===== src/rtl/fetch_pkg.sv =====
// Shared types for the instruction fetch datapath.
// Latency: n/a (types only).
// Backpressure: n/a (types only).
package fetch_pkg;

    // Fetch sequencer states
    typedef enum logic [2:0] {
        ST_IDLE  = 3'd0,
        ST_F1    = 3'd1,
        ST_F2    = 3'd2,
        ST_F3    = 3'd3,
        ST_PAUSE = 3'd4
    } state_t;

    // Which register drives the internal bus; BUS_NONE drives zero
    typedef enum logic [1:0] {
        BUS_NONE = 2'd0,
        BUS_PC   = 2'd1,
        BUS_MDR  = 2'd2
    } bus_sel_t;

endpackage


===== src/rtl/reg_n.sv =====
// Generic WIDTH-bit load-enabled register with async active-low reset.
// Latency: 1 cycle from ld to q.
// Backpressure: none; loads unconditionally when ld is high.
//
// Ports: clk, rst_n, ld (load enable), d (next value), q (current value).
module reg_n #(
    parameter int               WIDTH     = 16,
    parameter logic [WIDTH-1:0] RESET_VAL = '0
) (
    input  logic             clk,
    input  logic             rst_n,
    input  logic             ld,
    input  logic [WIDTH-1:0] d,
    output logic [WIDTH-1:0] q
);

    always_ff @(posedge clk or negedge rst_n) begin
        if (!rst_n) begin
            q <= RESET_VAL;
        end else if (ld) begin
            q <= d;
        end
    end

endmodule


===== src/rtl/fetch_datapath.sv =====
// Instruction fetch datapath: PC -> MAR, memory read -> MDR, MDR -> IR, then pause.
// Latency: 4 cycles from run/cont edge to fetch_done with mem_ready held high.
// Backpressure: waits in F2 indefinitely until mem_ready; holds in PAUSE until cont.
//
// Ports: clk, rst_n; run (start from IDLE), cont (resume from PAUSE),
// ld_pc_ext/pc_ext (jump, honoured only in IDLE/PAUSE); mem_req/mem_rdata/
// mem_ready (memory read, address = mar); pc, mar, mdr, ir (architectural
// registers); bus (internal shared bus); busy; fetch_done (high in PAUSE).
module fetch_datapath
    import fetch_pkg::*;
#(
    parameter int               WIDTH    = 16,
    parameter logic [WIDTH-1:0] PC_RESET = '0,
    parameter logic [WIDTH-1:0] PC_INC   = WIDTH'(1)
) (
    input  logic             clk,
    input  logic             rst_n,
    input  logic             run,
    input  logic             cont,
    input  logic             ld_pc_ext,
    input  logic [WIDTH-1:0] pc_ext,
    input  logic [WIDTH-1:0] mem_rdata,
    input  logic             mem_ready,
    output logic             mem_req,
    output logic [WIDTH-1:0] pc,
    output logic [WIDTH-1:0] mar,
    output logic [WIDTH-1:0] mdr,
    output logic [WIDTH-1:0] ir,
    output logic [WIDTH-1:0] bus,
    output logic             busy,
    output logic             fetch_done
);

    state_t           state_q;
    state_t           state_d;
    bus_sel_t         bus_sel;
    logic             pc_ld;
    logic             mar_ld;
    logic             mdr_ld;
    logic             ir_ld;
    logic [WIDTH-1:0] pc_d;
    logic [WIDTH-1:0] pc_inc;

    always_ff @(posedge clk or negedge rst_n) begin
        if (!rst_n) begin
            state_q <= ST_IDLE;
        end else begin
            state_q <= state_d;
        end
    end

    always_comb begin
        state_d    = state_q;
        bus_sel    = BUS_NONE;
        mar_ld     = 1'b0;
        mdr_ld     = 1'b0;
        ir_ld      = 1'b0;
        mem_req    = 1'b0;
        busy       = 1'b1;
        fetch_done = 1'b0;
        case (state_q)
            ST_IDLE: begin
                busy = 1'b0;
                if (run) state_d = ST_F1;
            end
            ST_F1: begin
                bus_sel = BUS_PC;
                mar_ld  = 1'b1;
                state_d = ST_F2;
            end
            ST_F2: begin
                mem_req = 1'b1;
                // MDR captures only on the completing edge; mem_ready elsewhere is ignored
                if (mem_ready) begin
                    mdr_ld  = 1'b1;
                    state_d = ST_F3;
                end
            end
            ST_F3: begin
                bus_sel = BUS_MDR;
                ir_ld   = 1'b1;
                state_d = ST_PAUSE;
            end
            ST_PAUSE: begin
                busy       = 1'b0;
                fetch_done = 1'b1;
                if (cont) state_d = ST_F1;
            end
            default: begin
                busy    = 1'b0;
                state_d = ST_IDLE;
            end
        endcase
    end

    // Single-source bus mux; idle value is zero rather than a floating bus
    always_comb begin
        bus = '0;
        case (bus_sel)
            BUS_PC:  bus = pc;
            BUS_MDR: bus = mdr;
            default: bus = '0;
        endcase
    end

    // PC advances during F1; external jumps only while the sequencer is parked,
    // so a jump issued together with cont is the address the next F1 uses.
    assign pc_inc = pc + PC_INC;

    always_comb begin
        pc_ld = 1'b0;
        pc_d  = pc_inc;
        if (state_q == ST_F1) begin
            pc_ld = 1'b1;
        end else if ((state_q == ST_IDLE || state_q == ST_PAUSE) && ld_pc_ext) begin
            pc_ld = 1'b1;
            pc_d  = pc_ext;
        end
    end

    reg_n #(.WIDTH(WIDTH), .RESET_VAL(PC_RESET)) u_pc (
        .clk(clk), .rst_n(rst_n), .ld(pc_ld), .d(pc_d), .q(pc)
    );

    reg_n #(.WIDTH(WIDTH), .RESET_VAL('0)) u_mar (
        .clk(clk), .rst_n(rst_n), .ld(mar_ld), .d(bus), .q(mar)
    );

    reg_n #(.WIDTH(WIDTH), .RESET_VAL('0)) u_mdr (
        .clk(clk), .rst_n(rst_n), .ld(mdr_ld), .d(mem_rdata), .q(mdr)
    );

    reg_n #(.WIDTH(WIDTH), .RESET_VAL('0)) u_ir (
        .clk(clk), .rst_n(rst_n), .ld(ir_ld), .d(bus), .q(ir)
    );

endmodule


===== config.mk =====
export PLATFORM = ihp-sg13g2
export DESIGN_NAME = fetch_datapath
export DESIGN_NICKNAME = d
export VERILOG_FILES = /design/src/rtl/fetch_pkg.sv /design/src/rtl/reg_n.sv /design/src/rtl/fetch_datapath.sv
export SDC_FILE = /design/constraint.sdc
export NUM_CORES = 1
export LEC_CHECK = 0
export BUFFER_PORTS_ARGS = -buffer_cell sg13g2_buf_2
export CORE_MARGIN = 22
export CORE_UTILIZATION = 55
export DETAILED_ROUTE_END_ITERATION = 6
export PLACE_DENSITY = 0.94
export SYNTH_ARGS = -nofsm -noshare
export SYNTH_HDL_FRONTEND = slang
export SYNTH_SLANG_ARGS = --single-unit

===== constraint.sdc =====
create_clock -name clk -period 1.77 [get_ports clk]
set_input_delay 0.177 -clock clk [delete_from_list [all_inputs] [get_ports clk]]
set_output_delay 0.177 -clock clk [all_outputs]
set_load 0.01 [all_outputs]

==> metrics, run 1 <==
largest family of logic cells by synthesized area simple AND/OR/NAND/NOR gates; Initial DRC Count 210; register area share after synthesis 56.5%; largest net degree at the start of global routing 17; die area 21500 µm²; diode count 0; Int Power 4.84 mW; cell mode on critical path buf_2; syn avg cell area 19.2 µm²; first-pass GRT wire length 21400 µm; Setup Viol. Count Final 0; #FFs+latches synth 67; drt pass-1 iters 4; Post-Syn Instances 303; CP Launch Type register; Compound-Gate Fraction of Synth Area 11.4%; Tcrit/Tclk final 93.2%; Total GRT Usage 9.12%; Worst IR Drop VDD 18.8 mV; status finished with violations; CTS Buffer Depth 2; Slew headroom 81.1%; XOR/XNOR Fraction of Synth Area 0.250%; simple-gate area share of the yosys netlist 13.3%; FMAX 0.606 GHz; FF-to-FF Start u_pc.q[0]; Lkg Pwr 246 nW; gpl congestion 0.589; Port Buf Inserts 120; HP Start pc_ext[0]; CP required 1.59 ns; Slew Limit Fails 0; post-synth cell types 32; initial antenna violation count 0; Routed WL 14200 µm; leading area contributor after synthesis dfrbpq_1; Post-route DRC 0; Die X 147 µm; critical-path cell list buf_1, nor2_1, buf_2, a22oi_1, inv_1, buf_2; pwr dens 927 nW/µm²; layout net count 498; CP bufs+invs 4; synth-to-layout area growth 27.4%; most common cell after layout, fill and taps aside buf_2; Starting Density 55.7%; Comb pwr share 32.4%; shortest period the worst path allows 1.65 ns; via count 2948; CP Max Fanout 8; H-Tree Depth 4; antenna-violating nets left 0; post-cts repair resize count 0; setup TNS 0 ns; clock sink count 67; cell family with most CP delay buffers and inverters; commonest non-fill, non-tap cells in the layout 121 x buf_2, 67 x dfrbpq_1, 46 x inv_1; hold path endpoint u_pc.q[0]; Clock transition at path regs 0.03 ns; WL/cell 30.1 µm; Die Span Y 147 µm; clock skew 0.00377 ns; post-DP HPWL 11400 µm; internal reg-to-reg setup slack 0.29 ns; CP Class register to output port; max incr delay on CP 0.32 ns; Critical Path AT 1.47 ns; Clock Latency Late Sink 0.33 ns; core area 10400 µm²; Fin. Hold Viols 0; switch share 29.6%; element type at the critical path end output port; I/O pins 121; max-fanout violation count 1; CTS tree built; Hold Path Depth 3; synthesized area 5810 µm²; vias in the first global route 2932; RSZ-0062 raised after global routing no; mux cell area share after synthesis 11.2%; Root Buffer buf_4; Rows 27; max_cap viols 0; share of cells above drive strength 1 30.8%; design area 7410 µm²; violated checks fanout limit; Post-DP Area 6930 µm²; CTS Buf Count 17; Congestion Overflow GR 0; clock power share 16.6%; P_sw 2.03 mW; RR Endpoint u_pc.q[9]; Synth Net Count 341; slowest CP cell nor2_1; Register-to-Register Path Depth 4; Yosys warning count 1; Min-Delay Path Class primary input to register; worst slew pin tran 0.474 ns; vias per inst 6.26; synth top area cells dfrbpq_1 56%, mux2_1 11%, a22oi_1 5.6%; Tapcells 0; Yosys top cell area share 56.5%; sequential power share 51.0%
==> state kept, by name, indices dropped and copies added, names as in the netlist <==
| register | count |
|---|---|
| u_ir.q | 16 |
| u_mar.q | 16 |
| state_q | 3 |
| u_pc.q | 16 |
| u_mdr.q | 16 |
==> power by group through the flow <==
stage                     Clock [mW]  Combinational, mW  Sequential (mW)
after detailed placement           0               2.24             3.52
after floorplan                    0               1.15             3.54
final                           1.14               2.22             3.50
after global routing            1.22               2.43             3.57
after global placement             0               2.17             3.47
after CTS                       1.15               2.24             3.50
==> worst reg2reg max path, stage by stage (launching register included) <==
cell	delay, ns
dfrbpq_1	0.29
nand4_1	0.46
nor2_1	0.35
a21o_1	0.18
nand3_1	0.07
==> timing repair <==
item	4_1_cts	5_1_grt
setup buffers	0	0
hold buffers	0	1
endpoints found under the hold margin	0	1
==> through the flow <==
stage	power (mW)	std cells	setup slack, ns	util [%]	hold slack, ns
6_report	6.87	471	0.120	71.0	0.0100
5_1_grt	7.22	471	0.0159	71.0	0.00510
4_1_cts	6.90	470	0.122	70.8	0.00416
3_3_place_gp	5.64	440	0.495	66.4	0.271
2_1_floorplan	4.69	303	0.745	-	0.258
3_5_place_dp	5.76	440	0.397	66.4	0.276
==> per-layer routing <==
metal,wire (µm),vias to the layer above,global-route usage (%)
Metal5,24,-,0
Metal4,791,2,0.607
Metal3,5950,135,13.4
Metal2,7430,1355,23.9
Metal1,-,1456,-
==> synthesized netlist by cell type <==
master,instances
nand3_1,13
o21ai_1,23
nor2b_2,2
nor3_1,5
a22oi_1,30
nor4_2,1
xnor2_1,1
a221oi_1,1
nor2_2,1
and2_2,1
and2_1,3
nand2b_1,4
a21o_1,4
a21oi_1,7
nor4_1,5
and4_1,1
buf_16,1
nand2_1,18
buf_4,4
nand3b_1,2
dfrbpq_1,67
buf_2,8
nand2b_2,1
mux2_1,36
or2_1,3
buf_8,2
nor2_1,11
buf_1,3
nor2b_1,1
or3_1,1
nand4_1,10
inv_1,33
==> worst max-delay path by stage <==
stage	start	end	slack (ns)	cells past startpoint
2_1_floorplan	state_q[1]	u_mdr.q[10]	0.74	6
3_3_place_gp	state_q[2]	u_pc.q[1]	0.49	6
3_5_place_dp	u_pc.q[0]	u_pc.q[9]	0.40	4
4_1_cts	state_q[2]	bus[11]	0.12	6
5_1_grt	state_q[2]	bus[11]	0.02	6
6_report	state_q[2]	bus[7]	0.12	6
==> kinds of logic after synthesis <==
logic type,Yosys count
AOI/OAI and AO/OA,65
xor gates and xnor gates,1
buffers and inverters,51
DFF,67
muxes,36
and+or+nand+nor,83
==> cell type report <==
class                      instances  area [µm²]
clock inverter                    13        70.8
clock buffer                      17         392
timing repair buffer             156        1380
fill                             459        3030
sequential                        67        3280
inverter                          33         180
multi-input combinational        185        2100
Note: power is estimated with default switching activity, not from simulation.
==> inputs of run 2 (changes only) <==
--- a/config.mk
+++ b/config.mk
@@ -7,9 +7,9 @@
 export LEC_CHECK = 0
 export BUFFER_PORTS_ARGS = -buffer_cell sg13g2_buf_2
 export CORE_MARGIN = 22
-export CORE_UTILIZATION = 55
+export CORE_UTILIZATION = 30
 export DETAILED_ROUTE_END_ITERATION = 6
-export PLACE_DENSITY = 0.94
+export PLACE_DENSITY = 0.59
 export SYNTH_ARGS = -nofsm -noshare
 export SYNTH_HDL_FRONTEND = slang
 export SYNTH_SLANG_ARGS = --single-unit
==> constraint.sdc (replaced) <==
create_clock -name clk -period 1.7 [get_ports clk]
set_input_delay 0.17 -clock clk [delete_from_list [all_inputs] [get_ports clk]]
set_output_delay 0.17 -clock clk [all_outputs]
set_load 0.01 [all_outputs]
==> run 2 against run 1 <==
Against the previous run: the flow still finishes with violations (fanout limit); routed wire length up 7.6%; register-to-register slack better by 0.09 ns; hold slack better by 0.028 ns; sequential power is 4% higher; critical path depth unchanged; non-clock buffer count rose by 1; via count fell by 6.2%; clock skew is 0.0069 ns higher; count of clock-buffer cells in the layout did not move; largest power group unchanged; highest routed layer is now Metal4.
==> metrics, run 2 (synthesis gave the netlist of run 1 again) <==
Core Util, Final 41.1% (was 71.0%); CP Launch Type register (unchanged); Post-DP Area 6920 µm² (was 6930 µm²); CP required 1.53 ns (was 1.59 ns); Metal2 Use GR 15.0% (was 23.9%); Post-route DRC 0 (unchanged); Die Span Y 183 µm (was 147 µm); Congestion Overflow GR 0 (unchanged); Tcrit/Tclk final 89.0%; most common cell after layout, fill and taps aside buf_2 (unchanged); HP Start pc_ext[0] (unchanged); clock sink count 67 (unchanged); Hold Path Depth 3 (unchanged); post-cts repair resize count 0 (unchanged); Starting Density 30.8% (was 55.7%); vias in the first global route 2983 (was 2932); Global Route Metal4 Usage 0% (was 0.607%); design area 7750 µm² (was 7410 µm²); Min-Delay Path Class primary input to register (unchanged); gpl congestion 0.559 (was 0.589); via count 2766 (was 2948); clock skew 0.0107 ns (was 0.00377 ns); Initial DRC Count 109 (was 210); critical-path cell list buf_1, nor2_1, buf_1, a22oi_1, inv_1, buf_2 (was buf_1, nor2_1, buf_2, a22oi_1, inv_1, buf_2); CTS Buffer Depth 2 (unchanged); I/O pins 121 (unchanged); Clock Latency Late Sink 0.30 ns (was 0.33 ns); slowest CP cell buf_1 (was nor2_1); Cells after DPL 441 (was 440); Fin. Hold Viols 0 (unchanged); max incr delay on CP 0.23 ns (was 0.32 ns); first-pass GRT wire length 22400 µm (was 21400 µm); WL/cell 32.4 µm (was 30.1 µm); element type at the critical path end output port (unchanged); pwr dens 1030 nW/µm² (was 927 nW/µm²); antenna-violating nets left 0 (unchanged); CTS tree built (unchanged); CP Class register to output port (unchanged); Port Buf Inserts 120 (unchanged); vias per inst 5.86 (was 6.26); Lkg Pwr 747 nW (was 246 nW); Clock transition at path regs 0.03 ns (about the same); Setup Viol. Count Final 0 (unchanged); FF-to-FF Start u_pc.q[0] (unchanged); initial antenna violation count 0 (unchanged); Tapcells 0 (unchanged); setup TNS 0 ns (unchanged); fin worst setup slack 0.186 ns (was 0.120 ns); worst slew pin tran 0.357 ns (was 0.474 ns); Root Buffer buf_8 (was buf_4); Fill cells 1174 (was 459); cell mode on critical path buf_1 (was buf_2); largest net degree at the start of global routing 17 (unchanged); H-Tree Depth 4 (unchanged); CTS Buf Count 17 (unchanged); Routed WL 15300 µm (was 14200 µm); Slew Limit Fails 0 (unchanged); Critical Path AT 1.34 ns (was 1.47 ns); Tot Pwr 7.95 mW (was 6.87 mW); fin cells 472 (was 471); die area 33600 µm² (was 21500 µm²); violated checks fanout limit (unchanged); status finished with violations (unchanged); FMAX 0.661 GHz; layout net count 499 (was 498); CP Max Fanout 8 (unchanged); internal reg-to-reg setup slack 0.38 ns (was 0.29 ns); RSZ-0062 raised after global routing no (unchanged); drt pass-1 iters 4 (unchanged); Register-to-Register Path Depth 5 (was 4); Rows 36 (was 27); GRT busiest layer Metal2 (unchanged); max_cap viols 0 (unchanged); Die X 183 µm (was 147 µm); Hold Slack 0.0380 ns (was 0.0100 ns); share of cells above drive strength 1 30.5% (was 30.8%); post-place setup slack 0.410 ns (was 0.397 ns); hold path endpoint u_pc.q[0] (unchanged); commonest non-fill, non-tap cells in the layout 121 x buf_2, 67 x dfrbpq_1, 46 x inv_1 (unchanged); core area 18900 µm² (was 10400 µm²); post-DP HPWL 12200 µm (was 11400 µm); Total GRT Usage 6.25% (was 9.12%); diode count 0 (unchanged); Slew headroom 85.7% (was 81.1%); Metal3 Track Usage GR 10.5% (was 13.4%); shortest period the worst path allows 1.51 ns; max-fanout violation count 1 (unchanged); synth-to-layout area growth 33.4% (was 27.4%); Worst IR Drop VDD 9.97 mV (was 18.8 mV); RR Endpoint u_pc.q[13] (was u_pc.q[9])
[run 2: repair_timing]
action | in CTS | in global routing
endpoints found under the hold margin | 0 | 1
hold buffers | 0 | 1
setup buffers | 0 | 0
[run 2: area by class of cell]
type | instances | area, µm² | share of cell area, %
clock buffer | 17 | 749 | 9.66
multi-input combinational | 185 | 2100 | 27.1
sequential | 67 | 3280 | 42.3
timing repair buffer | 157 | 1370 | 17.6
clock inverter | 13 | 70.8 | 0.912
inverter | 33 | 180 | 2.32
[run 2: worst max path at each step]
stage                   to  slack, ns       start
2_1_floorplan  u_mdr.q[10]       0.67  state_q[1]
3_3_place_gp     u_pc.q[9]       0.45   u_pc.q[0]
3_5_place_dp     u_pc.q[9]       0.41   u_pc.q[0]
4_1_cts             bus[7]       0.17  state_q[2]
5_1_grt             bus[8]       0.03  state_q[2]
6_report            bus[7]       0.19  state_q[2]
[run 2: per-layer routing]
layer,wire (µm),up-vias
Metal3,7280,53
Metal2,7690,1261
Metal4,305,0
Metal5,0,-
Metal1,-,1452
[run 2: worst max-delay path: cells and delay by family, from the launching register on]
kind / cells / cell delay, ns
compound gates: 1 / 0.09
buf+inv: 4 / 0.54
flops: 1 / 0.22
simple gates: 1 / 0.20
[run 2: report_power, final]
part,switching [mW],total [mW],internal [mW]
clock network,0.594,2.02,1.43
logic,1.19,2.29,1.10
registers,0.449,3.64,3.19
total,2.23,7.95,5.72
==> inputs of run 3 (changes only) <==
--- a/config.mk
+++ b/config.mk
@@ -6,10 +6,12 @@
 export NUM_CORES = 1
 export LEC_CHECK = 0
 export BUFFER_PORTS_ARGS = -buffer_cell sg13g2_buf_2
+export CELL_PAD_IN_SITES_DETAIL_PLACEMENT = 0
+export CELL_PAD_IN_SITES_GLOBAL_PLACEMENT = 2
 export CORE_MARGIN = 22
 export CORE_UTILIZATION = 30
 export DETAILED_ROUTE_END_ITERATION = 6
-export PLACE_DENSITY = 0.59
+export PLACE_DENSITY = 0.81
 export SYNTH_ARGS = -nofsm -noshare
 export SYNTH_HDL_FRONTEND = slang
 export SYNTH_SLANG_ARGS = --single-unit
==> run 3 against run 2 <==
Against the previous run: the run still ends with fanout limit unresolved; critical path depth unchanged; register-to-register slack better by 0.08 ns; clock skew is 0.00085 ns lower; critical endpoint is now bus[6]; largest power group unchanged; highest routed layer is now Metal5.
==> metrics, run 3 (synthesis gave the netlist of run 1 again) <==
status finished with violations (unchanged); violated checks fanout limit (unchanged); via count 2759 (was 2766); antenna-violating nets left 0 (unchanged); element type at the critical path end output port (unchanged); I/O pins 121 (unchanged); WL/cell 32.3 µm (was 32.4 µm); diode count 0 (unchanged); first-pass GRT wire length 22800 µm (was 22400 µm); commonest non-fill, non-tap cells in the layout 122 x buf_2, 67 x dfrbpq_1, 46 x inv_1 (was 121 x buf_2, 67 x dfrbpq_1, 46 x inv_1); drt pass-1 iters 4 (unchanged); Tapcells 0 (unchanged); post-DP HPWL 12400 µm (was 12200 µm); core area 18900 µm² (unchanged); Rows 36 (unchanged); gpl congestion 0.558 (was 0.559); CP required 1.53 ns (about the same); shortest period the worst path allows 1.46 ns (was 1.51 ns); Slew headroom 87.7% (was 85.7%); Slew Limit Fails 0 (unchanged); post-place setup slack 0.444 ns (was 0.410 ns); Lkg Pwr 742 nW (was 747 nW); Metal2 WL 7860 µm (was 7690 µm); Core Util, Final 41.3% (was 41.1%); Initial DRC Count 110 (was 109); setup bufs post-CTS 0 (unchanged); Min-Delay Path Class primary input to register (unchanged); Fin. Hold Viols 0 (unchanged); Routed WL 15400 µm (was 15300 µm); pwr dens 1020 nW/µm² (was 1030 nW/µm²); clock skew 0.00984 ns (was 0.0107 ns); worst slew pin tran 0.309 ns (was 0.357 ns); Die X 183 µm (unchanged); most common cell after layout, fill and taps aside buf_2 (unchanged); highest routed layer Metal5 (was Metal4); Total GRT Usage 6.32% (was 6.25%); Crit. Startpoint state_q[1] (was state_q[2]); CTS Buf Count 17 (unchanged); Fill cells 1188 (was 1174); Root Buffer buf_8 (unchanged); Starting Density 30.8% (unchanged); die area 33600 µm² (unchanged); Metal4 WL 154 µm (was 305 µm); CP Class register to output port (unchanged); CTS Buffer Depth 2 (unchanged); hold-fix buffers at CTS 0 (unchanged); fin worst setup slack 0.236 ns (was 0.186 ns); Port Buf Inserts 120 (unchanged); max_cap viols 0 (unchanged); Tcrit/Tclk final 86.1% (was 89.0%); largest net degree at the start of global routing 17 (unchanged); post-cts repair resize count 0 (unchanged); layout net count 504 (was 499); synth-to-layout area growth 34.1% (was 33.4%); Worst IR Drop VDD 20.7 mV (was 9.97 mV); Post-route DRC 0 (unchanged); internal reg-to-reg setup slack 0.46 ns (was 0.38 ns); H-Tree Depth 4 (unchanged); Congestion Overflow GR 0 (unchanged); CTS tree built (unchanged); RR Endpoint u_mdr.q[8] (was u_pc.q[13]); Clock transition at path regs 0.03 ns (about the same); FMAX 0.683 GHz (was 0.661 GHz); CP Launch Type register (unchanged); max-fanout violation count 1 (unchanged); RSZ-0062 raised after global routing no (unchanged); Register-to-Register Path Depth 5 (unchanged); CP Max Fanout 7 (was 8); share of cells above drive strength 1 30.8% (was 30.5%); Setup Viol. Count Final 0 (unchanged); Critical Path AT 1.29 ns (was 1.34 ns); vias per inst 5.78 (was 5.86); Metal3 routed WL 7360 µm (was 7280 µm); Clock Latency Late Sink 0.30 ns (about the same); initial antenna violation count 0 (unchanged); FF-to-FF Start state_q[1] (was u_pc.q[0]); vias in the first global route 3027 (was 2983); Tot Pwr 7.97 mW (was 7.95 mW); clock sink count 67 (unchanged); Worst Setup EP bus[6] (was bus[7]); Die Span Y 183 µm (unchanged); setup TNS 0 ns (unchanged)
[run 3: cell count changes in the layout (fill, tap and decap cells not counted), sizes merged]
cell         previous run  this run
buf                   173       179
dlygate4sd3             1         0
[run 3: how the worst min path moves through the flow]
stage	from	end	slack, ns	depth (start not counted)
3_3_place_gp	u_mar.q[4]	u_mar.q[4]	0.27	2
2_1_floorplan	cont	state_q[2]	0.25	1
4_1_cts	cont	state_q[2]	0.02	2
6_report	cont	state_q[2]	0.03	2
3_5_place_dp	u_mar.q[5]	u_mar.q[5]	0.28	2
5_1_grt	cont	state_q[2]	0.02	2
[run 3: cell type report]
type | instances | area [µm²] | share of cell area, %
clock buffers | 17 | 749 | 9.61
clock inverters | 13 | 70.8 | 0.908
inverters | 33 | 180 | 2.30
multi-input cells | 185 | 2110 | 27.0
flip-flops and latches | 67 | 3280 | 42.1
repair buffers | 162 | 1400 | 18.0
[run 3: per-layer routing]
| layer | track usage [%] | vias up |
|---|---|---|
| Metal3 | 10.8 | 37 |
| Metal5 | 0 | - |
| Metal1 | - | 1467 |
| Metal2 | 14.8 | 1253 |
| Metal4 | 0 | 2 |
[run 3: power by group]
group / internal [mW] / switching [mW]
Clock: 1.43 / 0.585
Combinational: 1.11 / 1.20
Sequential: 3.19 / 0.450
Total: 5.73 / 2.24
[run 3: stage by stage]
stage | std cells | hold slack (ns) | area, µm²
2_1_floorplan | 303 | 0.251 | 5810
3_3_place_gp | 447 | 0.273 | 6970
3_5_place_dp | 447 | 0.276 | 6970
4_1_cts | 477 | 0.0155 | 7790
5_1_grt | 477 | 0.0202 | 7790
6_report | 477 | 0.0300 | 7790
[run 3: critical path, cell delays in order (launching register included)]
cell      delay [ns]
dfrbpq_1        0.23
nor2b_2         0.16
and2_1          0.19
buf_1           0.18
a22oi_1         0.10
inv_1           0.05
buf_2           0.09
